## config.mk

```make
export PLATFORM = asap7
export DESIGN_NAME = leaky_int7p8_flat
export DESIGN_NICKNAME = d
export VERILOG_FILES = /design/src/rtl/leaky_int7p8_if.sv /design/src/rtl/leaky_int7p8.sv /design/src/flat_wrapper.sv
export SDC_FILE = /design/constraint.sdc
export NUM_CORES = 1
export LEC_CHECK = 0
export BUFFER_PORTS_ARGS = -buffer_cell BUFx2_ASAP7_75t_R
export CAP_MARGIN = 20
export CORE_MARGIN = 1
export CORE_UTILIZATION = 61
export CORNER = BC
export CTS_CLUSTER_DIAMETER = 5
export DETAILED_ROUTE_END_ITERATION = 12
export GPL_TIMING_DRIVEN = 0
export PLACE_DENSITY = 0.91
export SLEW_MARGIN = 20
export SYNTH_ARGS = -nofsm -noshare
export SYNTH_HDL_FRONTEND = slang
export SYNTH_SLANG_ARGS = --single-unit
```

## constraint.sdc

```tcl
# times in ps, capacitances in fF
create_clock -name clk -period 740 [get_ports clk]
set_clock_uncertainty 20 [all_clocks]
set_input_delay 0 -clock clk [delete_from_list [all_inputs] [get_ports clk]]
set_output_delay 0 -clock clk [all_outputs]
set_load 10 [all_outputs]
```

## src/rtl/leaky_int7p8_if.sv

```systemverilog
// Sample/result bus for the 7/8 leaky integrator: input handshake plus registered result.
interface leaky_int7p8_if #(
  parameter int unsigned W  = 5,
  parameter int unsigned WA = 6
);
  logic signed [W-1:0]  x_in;
  logic                 x_valid;
  logic                 ready;
  logic signed [WA-1:0] y_out;
  logic                 y_valid;
  logic                 ovf;

  modport master (
    output x_in, x_valid,
    input  ready, y_out, y_valid, ovf
  );

  modport slave (
    input  x_in, x_valid,
    output ready, y_out, y_valid, ovf
  );
endinterface

```

## src/rtl/leaky_int7p8.sv

```systemverilog
// First-order leaky integrator y = y - y/8 + x with saturation and sticky overflow.
// Define LEAKY_ROUND_EN to round the decay term half-up instead of flooring it.
module leaky_int7p8 #(
  parameter int unsigned W  = 5,
  parameter int unsigned WA = 6
) (
  input  logic           clk,
  input  logic           reset,
  input  logic           clear,
  leaky_int7p8_if.slave  bus
);

  localparam int unsigned WS = WA + 2;
  localparam int unsigned WD = WA + 1;
  localparam logic signed [WS-1:0] SAT_MAX = WS'((1 << (WA - 1)) - 1);
  localparam logic signed [WS-1:0] SAT_MIN = ~SAT_MAX;

  typedef enum logic [1:0] {
    IDLE  = 2'd0,
    SCALE = 2'd1,
    ACCUM = 2'd2
  } state_e;

  state_e               state_q, state_d;
  logic signed [WA-1:0] acc_q, acc_d;
  logic signed [WS-1:0] x_q, x_d;
  logic signed [WD-1:0] dec_q, dec_d;
  logic signed [WA-1:0] y_q, y_d;
  logic                 y_valid_q, y_valid_d;
  logic                 ovf_q, ovf_d;
  logic                 ready_q, ready_d;

  logic signed [W-1:0]  x_c;
  logic signed [WD-1:0] dec_c;
  logic signed [WS-1:0] sum_c;

  assign x_c = bus.x_in;

`ifdef LEAKY_ROUND_EN
  // Half-up rounding; WA+1 bits keeps acc+4 from wrapping at the positive rail.
  logic signed [WD-1:0] rnd_c;
  assign rnd_c = WD'(acc_q) + WD'(4);
  assign dec_c = rnd_c >>> 3;
`else
  assign dec_c = WD'(acc_q >>> 3);
`endif

  assign sum_c = WS'(acc_q) - WS'(dec_q) + x_q;

  always_ff @(posedge clk) begin
    if (reset) begin
      state_q   <= IDLE;
      acc_q     <= '0;
      x_q       <= '0;
      dec_q     <= '0;
      y_q       <= '0;
      y_valid_q <= 1'b0;
      ovf_q     <= 1'b0;
      ready_q   <= 1'b1;
    end else begin
      state_q   <= state_d;
      acc_q     <= acc_d;
      x_q       <= x_d;
      dec_q     <= dec_d;
      y_q       <= y_d;
      y_valid_q <= y_valid_d;
      ovf_q     <= ovf_d;
      ready_q   <= ready_d;
    end
  end

  always_comb begin
    state_d   = state_q;
    acc_d     = acc_q;
    x_d       = x_q;
    dec_d     = dec_q;
    y_d       = y_q;
    y_valid_d = 1'b0;
    ovf_d     = ovf_q;

    unique case (state_q)
      IDLE: begin
        if (bus.x_valid && ready_q) begin
          x_d     = WS'(x_c);
          state_d = SCALE;
        end
      end
      SCALE: begin
        dec_d   = dec_c;
        state_d = ACCUM;
      end
      ACCUM: begin
        if (sum_c > SAT_MAX) begin
          acc_d = WA'(SAT_MAX);
          ovf_d = 1'b1;
        end else if (sum_c < SAT_MIN) begin
          acc_d = WA'(SAT_MIN);
          ovf_d = 1'b1;
        end else begin
          acc_d = WA'(sum_c);
        end
        y_d       = acc_d;
        y_valid_d = 1'b1;
        state_d   = IDLE;
      end
      default: state_d = IDLE;
    endcase

    // Clear drops any in-flight sample and blocks acceptance this cycle.
    if (clear) begin
      state_d   = IDLE;
      acc_d     = '0;
      y_d       = '0;
      ovf_d     = 1'b0;
      y_valid_d = 1'b0;
    end

    ready_d = (state_d == IDLE);
  end

  assign bus.ready   = ready_q;
  assign bus.y_out   = y_q;
  assign bus.y_valid = y_valid_q;
  assign bus.ovf     = ovf_q;

endmodule

```

## src/flat_wrapper.sv

```systemverilog
// flat-port wrapper written by rule: the top's interface ports become plain ports
module leaky_int7p8_flat 
#(
  parameter int unsigned W  = 5,
  parameter int unsigned WA = 6
)
  (clk, reset, clear, bus_x_in, bus_x_valid, bus_ready, bus_y_out, bus_y_valid, bus_ovf);
  leaky_int7p8_if #(.W(W), .WA(WA)) bus_i ();
  input  logic clk;
  input  logic reset;
  input  logic clear;
  input wire logic [$bits(bus_i.x_in)-1:0] bus_x_in;
  input wire logic [$bits(bus_i.x_valid)-1:0] bus_x_valid;
  output wire logic [$bits(bus_i.ready)-1:0] bus_ready;
  output wire logic [$bits(bus_i.y_out)-1:0] bus_y_out;
  output wire logic [$bits(bus_i.y_valid)-1:0] bus_y_valid;
  output wire logic [$bits(bus_i.ovf)-1:0] bus_ovf;
  assign bus_i.x_in = bus_x_in;
  assign bus_i.x_valid = bus_x_valid;
  assign bus_ready = bus_i.ready;
  assign bus_y_out = bus_i.y_out;
  assign bus_y_valid = bus_i.y_valid;
  assign bus_ovf = bus_i.ovf;
  leaky_int7p8 #(.W(W), .WA(WA)) u_core (.clk(clk), .reset(reset), .clear(clear), .bus(bus_i));
endmodule
```

==> flow_summary.ini, run 1 <==
[timing]
setup_viol = 0
finalMaxSlewViolations = 0
final-hold-violation-count = 0
setup_ws_ps = 362
fin_crit_ps = 378
tightest_slew_ps = 122
fin_setup_tns_ps = 0
period_share = 0.511
timing.fmax_mhz = 2650
rsz0062_at_grt = false
slew_headroom = 0.618

[worst_setup_path]
critical_path.top_delay_family = adder cells
required_ps = 749
critical_path_buf_inv_count = 1
cp_slowest_cell = FAx1
max_stage_delay_ps = 101
endpoint_kind = flip-flop
crit_path_max_fanout = 7
arrival_ps = 387
cp-start-kind = flip-flop
path_class = reg2reg
crit_chain = INVx1 > FAx1 > OR2x2 > OA211x2 > AO221x1 > XNOR2x2 > AND4x1 > AO211x2

[floorplan]
die_y_um = 7.64
boundaryPins = 18
num_rows = 20
fp.dieW_um = 7.64
die_area_um2 = 58.4
core_um2 = 30.3
initial_core_util = 0.640

[routing]
finalWirelength_um = 453
drc = 0
antenna_left = 0
first_iter_violations = 74
drtPass1Iterations = 4
wl_per_cell_um = 1.90
vias_per_cell = 6.99
vias = 1670

[job]
maxCapViolations = 0

[cts]
cts_tree = done
insertion_delay_ps = 36
cts_buffers = 3
clkTransAtPathRegs_ps = 25
post-cts-setup-buffers = 0
clockBufferDepth = 2
root_buffer = BUFx2
clock_sinks = 19
cts_htree_levels = 1

[global_route]
grt_use_total = 0.101
grt_max_degree = 12
grt_pass1_vias = 1628
grt_pass1_wl_um = 746
grt_overflow = 0

[synthesis]
syn-cell-area_um2 = 19.4
synth_seq_area_share = 0.285
synth_seq_cells = 19
ys_warn_count = 1
synthCells = 152
avgSynthCellArea_um2 = 0.128
synth_nets = 166
synth_top_area_share = 0.285
synth_cell_type_count = 32
yosys-top-cells-area = DFFHQNx1, OA211x2, FAx1
yosys.area.top_type = DFFHQNx1

[cells_and_area]
antennaDiodeCount = 0
drive_gt1_frac = 0.492
multiInputGateArea_um2 = 12.5
area_growth_pct = 24.5
fin_area_um2 = 24.2
final_cell_mix = BUFx2, INVx1, DFFHQNx1, OA211x2, NAND2x1
final_core_util = 0.797
seqCellArea_um2 = 5.54
mostFrequentLayoutCell = BUFx2
fin_nets = 214
nFillCells = 111

[pwr]
irDropWorstVdd_mv = 2.46
finalPower_mw = 0.129
leakage_nw = 15.7
power.density_nw_per_um2 = 5350

[place]
dp_slack_ps = 368
portBuffers = 17
gp_congestion = 0.512
place_area_um2 = 21.8
place.detailed.hpwl_um = 284

[outcome]
outcome = finished, final reports clean

[worst_hold_path]
min_path_type = in2reg
-- cell usage after synthesis --
cell and n:
NOR2x1 7, AO221x1 2, DFFHQNx1 19, AND4x1 4, OR3x1 3, INVx2 1, AOI21x1 1, XOR2x2 3
OA211x2 13, AO211x2 2, AO22x1 1, OAI22x1 1, AO21x1 9, XNOR2x2 6, AND2x2 3, NOR3x1 1
INVx1 23, AO32x1 5, AND3x1 5, NAND2x1 11, OR4x1 2, OR2x2 8, BUFx6f 1, MAJx2 4
OAI21x1 1, OA21x2 4, XNOR2x1 1, AO31x2 1, FAx1 5, OA31x2 2, BUFx2 2, AND4x2 1
-- state kept, by name (all words and copies together), names as in the netlist --
register and cells:
u_core.state_q 2, u_core.acc_q 6, u_core.x_q 5, u_core.bus.ovf 1
u_core.dec_q 3, u_core.bus.ready 1, u_core.bus.y_valid 1
-- layout make-up --
type | instances | area share
Buffer | 3 | 0.0121
Clock buffer | 4 | 0.0187
Inverter | 24 | 0.0440
Multi-Input combinational cell | 106 | 0.518
Sequential cell | 19 | 0.229
Tap cell | 40 | 0.0483
Timing Repair Buffer | 43 | 0.130
-- routing by layer --
metal,global-route usage,wire (um),up-vias
M1,-,-,613
M2,0.192,132,897
M3,0.232,242,145
M4,0.0339,63,15
M5,0.0289,14,0
M6,0,0,0
M7,0,0,-
-- power by group --
| group | internal [mW] | switching (mW) | leakage [nW] | total, mW |
|---|---|---|---|---|
| combinational | 0.0299 | 0.0289 | 12.3 | 0.0588 |
| sequential | 0.0405 | 0.00224 | 3.07 | 0.0428 |
| clock | 0.0146 | 0.0132 | 0.359 | 0.0279 |
| total | 0.0851 | 0.0443 | 15.7 | 0.129 |
-- worst paths after layout --
kind	from	to	slack [ps]	depth (start not counted)
max	u_core.dec_q[2]	u_core.acc_q[3]	362	8
min	clear	u_core.acc_q[4]	2	5
max reg2reg	u_core.dec_q[2]	u_core.acc_q[3]	362	8
min reg2reg	u_core.bus.ovf	u_core.bus.ovf	29	2
-- cell families (layout without fill, tap and decap cells) --
kind of cell / Yosys count / in the layout / share of synthesized area
AO/OA/AOI/OAI: 42 / 42 / 0.270
XOR/XNOR: 10 / 10 / 0.0833
adder cells (fa/ha/maj): 9 / 9 / 0.0796
buffers and inverters: 27 / 74 / 0.0698
flip-flops: 19 / 19 / 0.285
AND/OR/NAND/NOR: 45 / 45 / 0.212
-- worst min-delay path: stages --
cell	delay [ps]
BUFx2	10
BUFx2	11
BUFx2	13
NOR2x1	19
AND4x1	16
-- timing repair --
item,CTS,global route
gates resized for setup,0,0
hold buffers,26,0
hold endpoints to repair,19,0
-- metrics by stage --
step / instances / hold WS, ps
final: 239 / 1.62
after global routing: 239 / 3.19
after CTS: 239 / 1.27
after detailed placement: 209 / 2.67
after global placement: 209 / 2.44
after floorplan: 152 / -9.50
No activity file was read; power rests on OpenSTA's default activity.
==> run 2: changes to the inputs <==
--- a/config.mk
+++ b/config.mk
@@ -5,15 +5,16 @@
 export SDC_FILE = /design/constraint.sdc
 export NUM_CORES = 1
 export LEC_CHECK = 0
+export ABC_AREA = 1
 export BUFFER_PORTS_ARGS = -buffer_cell BUFx2_ASAP7_75t_R
 export CAP_MARGIN = 20
 export CORE_MARGIN = 1
-export CORE_UTILIZATION = 61
+export CORE_UTILIZATION = 51
 export CORNER = BC
 export CTS_CLUSTER_DIAMETER = 5
 export DETAILED_ROUTE_END_ITERATION = 12
 export GPL_TIMING_DRIVEN = 0
-export PLACE_DENSITY = 0.91
+export PLACE_DENSITY = 0.83
 export SLEW_MARGIN = 20
 export SYNTH_ARGS = -nofsm -noshare
 export SYNTH_HDL_FRONTEND = slang
==> constraint.sdc (replaced) <==
# times in ps, capacitances in fF
create_clock -name clk -period 300 [get_ports clk]
set_clock_uncertainty 20 [all_clocks]
set_input_delay 0 -clock clk [delete_from_list [all_inputs] [get_ports clk]]
set_output_delay 0 -clock clk [all_outputs]
set_load 10 [all_outputs]
==> flow_summary.ini, run 2 <==
[worst_setup_path]
cp_slowest_cell = DFFHQNx2
cpMostUsedCell = OAI21x1
reg2reg_depth = 12
endpoint_kind = flip-flop
critical_path_buf_inv_count = 2
rr_startpoint = u_core.dec_q[2]
max_stage_delay_ps = 51
cp-start-kind = flip-flop
worstSetupEndpoint = u_core.bus.ovf
path_class = reg2reg
required_ps = 308
crit_cells = 12
crit_path_max_fanout = 6
r2r_end = u_core.bus.ovf
cp-startpoint = u_core.dec_q[2]
critical_path.top_delay_family = simple AND/OR/NAND/NOR gates
ff2ff_setup_slack_ps = 11
crit_chain = INVx2 > FAx1 > AND2x2 > AOI21x1 > OAI21x1 > NAND2x1 > OAI21x1 > XOR2x2 > NAND2x2 > INVx1 > OAI21x1 > NAND2x2
arrival_ps = 297

[cells_and_area]
regMostFlops = u_core.acc_q
fin_nets = 202
final_cell_mix = BUFx2, INVx1, NAND2x1, DFFHQNx1, AOI21x1
area_growth_pct = 29.3
fin_area_um2 = 21.8
stdcell_count = 229
nFillCells = 134
drive_gt1_frac = 0.449
antennaDiodeCount = 0
mostFrequentLayoutCell = BUFx2
largest_registers = u_core.acc_q (6), u_core.x_q (5), u_core.dec_q (3)
largest_reg_flops = 6

[synthesis]
synth_seq_cells = 19
avgSynthCellArea_um2 = 0.123
synthCells = 137
synth_cell_type_count = 21
syn-cell-area_um2 = 16.9
synthTopCellsByCount = INVx1, DFFHQNx1, NAND2x1
yosys-top-cells-area = DFFHQNx1, NAND2x1, INVx1
async_flop_share = 0
synth_nets = 151
synth_seq_area_share = 0.328
yosys.area.top_type = DFFHQNx1
ys_warn_count = 1
yosysMostFrequentCell = INVx1
synth_top_flop_cell = DFFHQNx1
synth_top_area_share = 0.328

[job]
maxCapViolations = 0

[global_route]
grt_pass1_vias = 1231
grt_overflow = 0
grt_use_total = 0.0729
grt_max_degree = 11
grt_pass1_wl_um = 548

[routing]
wl_per_cell_um = 1.42
antenna_left = 0
vias = 1256
finalWirelength_um = 326
drtPass1Iterations = 4
vias_per_cell = 5.48
first_iter_violations = 16
drc = 0

[cts]
clockBufferDepth = 2
cts_tree = done
clock_sinks = 19
cts_htree_levels = 1
cts_buffers = 3
clkTransAtPathRegs_ps = 25
insertion_delay_ps = 34
root_buffer = BUFx2

[timing]
timing.fmax_mhz = 3460
period_share = 0.962
final-hold-violation-count = 0
finalMaxSlewViolations = 0
tightest_slew_ps = 69.5
fin_crit_ps = 289
slew_headroom = 0.783
setup_viol = 0

[floorplan]
die_area_um2 = 60.2
initial_core_util = 0.521
boundaryPins = 18
fp.dieW_um = 7.76
core_um2 = 32.5
num_rows = 21
die_y_um = 7.76

[worst_hold_path]
min_path_type = in2reg
min_from = bus_x_in[1]

[pwr]
leakage_nw = 13.7
power.density_nw_per_um2 = 12400
irDropWorstVdd_mv = 6.56

[place]
portBuffers = 17
dp.cells = 196
place_area_um2 = 19.4
place.detailed.hpwl_um = 227
gp_congestion = 0.506

[outcome]
outcome = finished, final reports clean
run 2: changes by cell type after synthesis, moves of 6 or more:
| cell | before | now |
|---|---|---|
| AOI21x1 | 1 | 9 |
| NAND2x1 | 11 | 19 |
| OA211x2 | 13 | 6 |
| OR2x2 | 8 | 1 |
| INVx1 | 23 | 29 |
run 2: repair_timing:
item | 4_1_cts | 5_1_grt
hold buffers | 26 | 0
resized for setup | 1 | 0
endpoints found under the hold margin | 19 | 0
setup buffers | 0 | 3
setup endpoints to repair | 6 | 6
pin swaps | 1 | 3
run 2: tightest hold or removal path: stages:
cell,delay [ps]
BUFx2,11
BUFx2,12
BUFx2,12
OA211x2,21
BUFx2,13
run 2: report_power, final:
part	total, mW	switching (mW)	internal (mW)
Combinational	0.119	0.0635	0.0553
Clock	0.0477	0.0298	0.0179
Sequential	0.104	0.00390	0.100
Total	0.270	0.0972	0.173
run 2: how the worst min path moves through the flow:
| stage | depth (start not counted) | endpoint |
|---|---|---|
| global route | 5 | u_core.x_q[1] |
| floorplan | 1 | u_core.x_q[0] |
| global placement | 2 | u_core.x_q[3] |
| detailed placement | 2 | u_core.x_q[3] |
| CTS | 5 | u_core.x_q[1] |
| finish | 5 | u_core.x_q[1] |
run 2: per-layer routing:
metal  GRT usage  vias up  wire length (um)
M5        0.0153        0                 7
M3         0.163       61               174
M1             -      516                 -
M2         0.152      668               113
M4        0.0224       11                30
M6             0        0                 0
M7             0        -                 0
run 2: cell type report:
cell class,instances,area (um2),share of cell area
tap,42,1.22,0.0561
timing repair buffer,46,3.40,0.156
multi-input combinational,88,10.0,0.459
sequential,19,5.55,0.254
clock buffer,4,0.292,0.0134
inverter,30,1.34,0.0614
run 2: cell families (layout without fill, tap and decap cells):
logic type                 after synthesis  in the layout  synth area share
AOI/OAI and AO/OA                       35             35             0.227
and+or+nand+nor                         37             37             0.203
adders and majority gates                6              6            0.0682
buffers and inverters                   30             80            0.0785
xor gates and xnor gates                10             10            0.0958
DFF                                     19             19             0.328
run 2: stage by stage:
step	hold WS (ps)	total power, mW	util	worst slack, ps	TNS (ps)
after floorplan	-14.4	0.204	-	3.58	0
after global placement	-2.89	0.213	0.597	-10.3	-42.6
after detailed placement	-2.85	0.214	0.597	-12.2	-58.2
after CTS	0.473	0.266	0.665	0.130	0
after global routing	1.06	0.277	0.673	-1.50	-3.73
final	1.28	0.270	0.673	11.4	0
==> run 3: changes to the inputs <==
--- a/config.mk
+++ b/config.mk
@@ -9,12 +9,12 @@
 export BUFFER_PORTS_ARGS = -buffer_cell BUFx2_ASAP7_75t_R
 export CAP_MARGIN = 20
 export CORE_MARGIN = 1
-export CORE_UTILIZATION = 51
+export CORE_UTILIZATION = 57
 export CORNER = BC
 export CTS_CLUSTER_DIAMETER = 5
 export DETAILED_ROUTE_END_ITERATION = 12
 export GPL_TIMING_DRIVEN = 0
-export PLACE_DENSITY = 0.83
+export PLACE_DENSITY = 0.88
 export SLEW_MARGIN = 20
 export SYNTH_ARGS = -nofsm -noshare
 export SYNTH_HDL_FRONTEND = slang
==> constraint.sdc (replaced) <==
# times in ps, capacitances in fF
create_clock -name clk -period 320 [get_ports clk]
set_clock_uncertainty 20 [all_clocks]
set_input_delay 0 -clock clk [delete_from_list [all_inputs] [get_ports clk]]
set_output_delay 0 -clock clk [all_outputs]
set_load 10 [all_outputs]
==> flow_summary.ini, run 3 (synthesis gave the netlist of run 2 again) <==
[pwr]
finalPower_mw = 0.251
switching_share = 0.360
power_frac_seq = 0.390
clockPowerShare = 0.178
leakage_nw = 13.3
intPower_mw = 0.160
switchingPower_mw = 0.0903
pwr-share-comb = 0.433
power.density_nw_per_um2 = 11700
irDropWorstVdd_mv = 5.55

[routing]
finalWirelength_um = 337
wl_per_cell_um = 1.52
vias = 1342
drtPass1Iterations = 2
vias_per_cell = 6.07
antenna_left = 0
drc = 0
first_iter_violations = 19

[cells_and_area]
antennaDiodeCount = 0
drive_gt1_frac = 0.432
area_growth_pct = 26.5
seqCellArea_um2 = 5.55
final_cell_mix = BUFx2, INVx1, NAND2x1, DFFHQNx1, AOI21x1
mostFrequentLayoutCell = BUFx2
multiInputGateArea_um2 = 10.0
largest_registers = u_core.acc_q (6), u_core.x_q (5), u_core.dec_q (3)
nFillCells = 106
regMostFlops = u_core.acc_q
largest_reg_flops = 6
fin_nets = 198

[cts]
root_buffer = BUFx2
cts_htree_levels = 1
clockBufferDepth = 2
cts_tree = done
clkTransAtPathRegs_ps = 24
insertion_delay_ps = 34
cts_buffers = 3
post-cts-setup-buffers = 0
clock_sinks = 19

[place]
gp_congestion = 0.515
place.detailed.hpwl_um = 228
portBuffers = 17

[timing]
setup_viol = 0
fin_setup_tns_ps = 0
timing.fmax_mhz = 3270
final-hold-violation-count = 1
whs_ps = -0.214
tightest_slew_ps = 70.0
finalMaxSlewViolations = 0
slew_headroom = 0.781
period_share = 0.956
fin_crit_ps = 306
rsz0062_at_grt = false

[outcome]
violations = negative hold slack
outcome = finished, violations left

[global_route]
grt_overflow = 0
grt_max_degree = 11
grt_pass1_wl_um = 573
grt_use_total = 0.0780
grt_pass1_vias = 1266

[floorplan]
boundaryPins = 18
num_rows = 19
core_um2 = 27.7
initial_core_util = 0.610
die_area_um2 = 55.4
die_y_um = 7.44
fp.dieW_um = 7.44

[worst_setup_path]
cp-start-kind = flip-flop
required_ps = 324
endpoint_kind = flip-flop
path_class = reg2reg
crit_path_max_fanout = 6
arrival_ps = 310

[worst_hold_path]
min_path_type = in2reg

[job]
maxCapViolations = 0
-- run 3: cell types whose count changed in the layout (fill, tap and decap cells not counted), sizes merged --
| cell | previous run | this run |
|---|---|---|
| BUF | 50 | 46 |
-- run 3: final timing paths --
path / from / end / slack [ps] / cells past startpoint
worst max-delay path: u_core.dec_q[2] / u_core.acc_q[0] / 14 / 11
worst min register to register: u_core.acc_q[3] / u_core.acc_q[3] / 26 / 2
worst min-delay path: bus_x_in[2] / u_core.x_q[2] / -0.2 / 5
worst max register to register: u_core.dec_q[2] / u_core.acc_q[0] / 14 / 11
-- run 3: per-stage QoR --
step	utilization	setup WS (ps)	instances	cell area (um2)
after detailed placement	0.695	3.89	192	19.2
final	0.772	14.1	221	21.4
after global placement	0.695	8.76	192	19.2
after floorplan	-	17.4	137	16.9
after CTS	0.771	5.60	221	21.4
after global routing	0.772	2.57	221	21.4
-- run 3: cell type report --
class | count | area share
Sequential cell | 19 | 0.260
Inverter | 30 | 0.0621
Multi-Input combinational cell | 88 | 0.469
Clock buffer | 4 | 0.0136
Timing Repair Buffer | 42 | 0.143
Tap cell | 38 | 0.0518
-- run 3: metal layers --
metal | GRT usage | wire, um
M2 | 0.165 | 114
M3 | 0.171 | 182
M5 | 0.0200 | 8
M4 | 0.0203 | 31
M6 | 0 | 0
M7 | 0 | 0
-- run 3: power groups by stage --
stage / Clock [mW] / Combinational (mW) / Sequential, mW
finish: 0.0446 / 0.108 / 0.0977
floorplan: 0 / 0.0904 / 0.101
detailed placement: 0 / 0.0997 / 0.101
global placement: 0 / 0.0989 / 0.101
global route: 0.0461 / 0.113 / 0.0979
CTS: 0.0438 / 0.108 / 0.0974
-- run 3: repair_timing --
action,4_1_cts,5_1_grt
endpoints found under the hold margin,19,0
hold buffers,25,0
resized for setup,0,1
endpoints found under the setup margin,0,6
-- run 3: critical path: stages (launching register included) --
cell and delay (ps):
DFFHQNx2 57, INVx2 15, FAx1 53, AND2x2 24
AOI21x1 12, OAI21x1 11, NAND2x1 14, OAI21x1 12
XOR2x2 33, AOI21x1 22, NAND2x1 10, AOI21x1 10
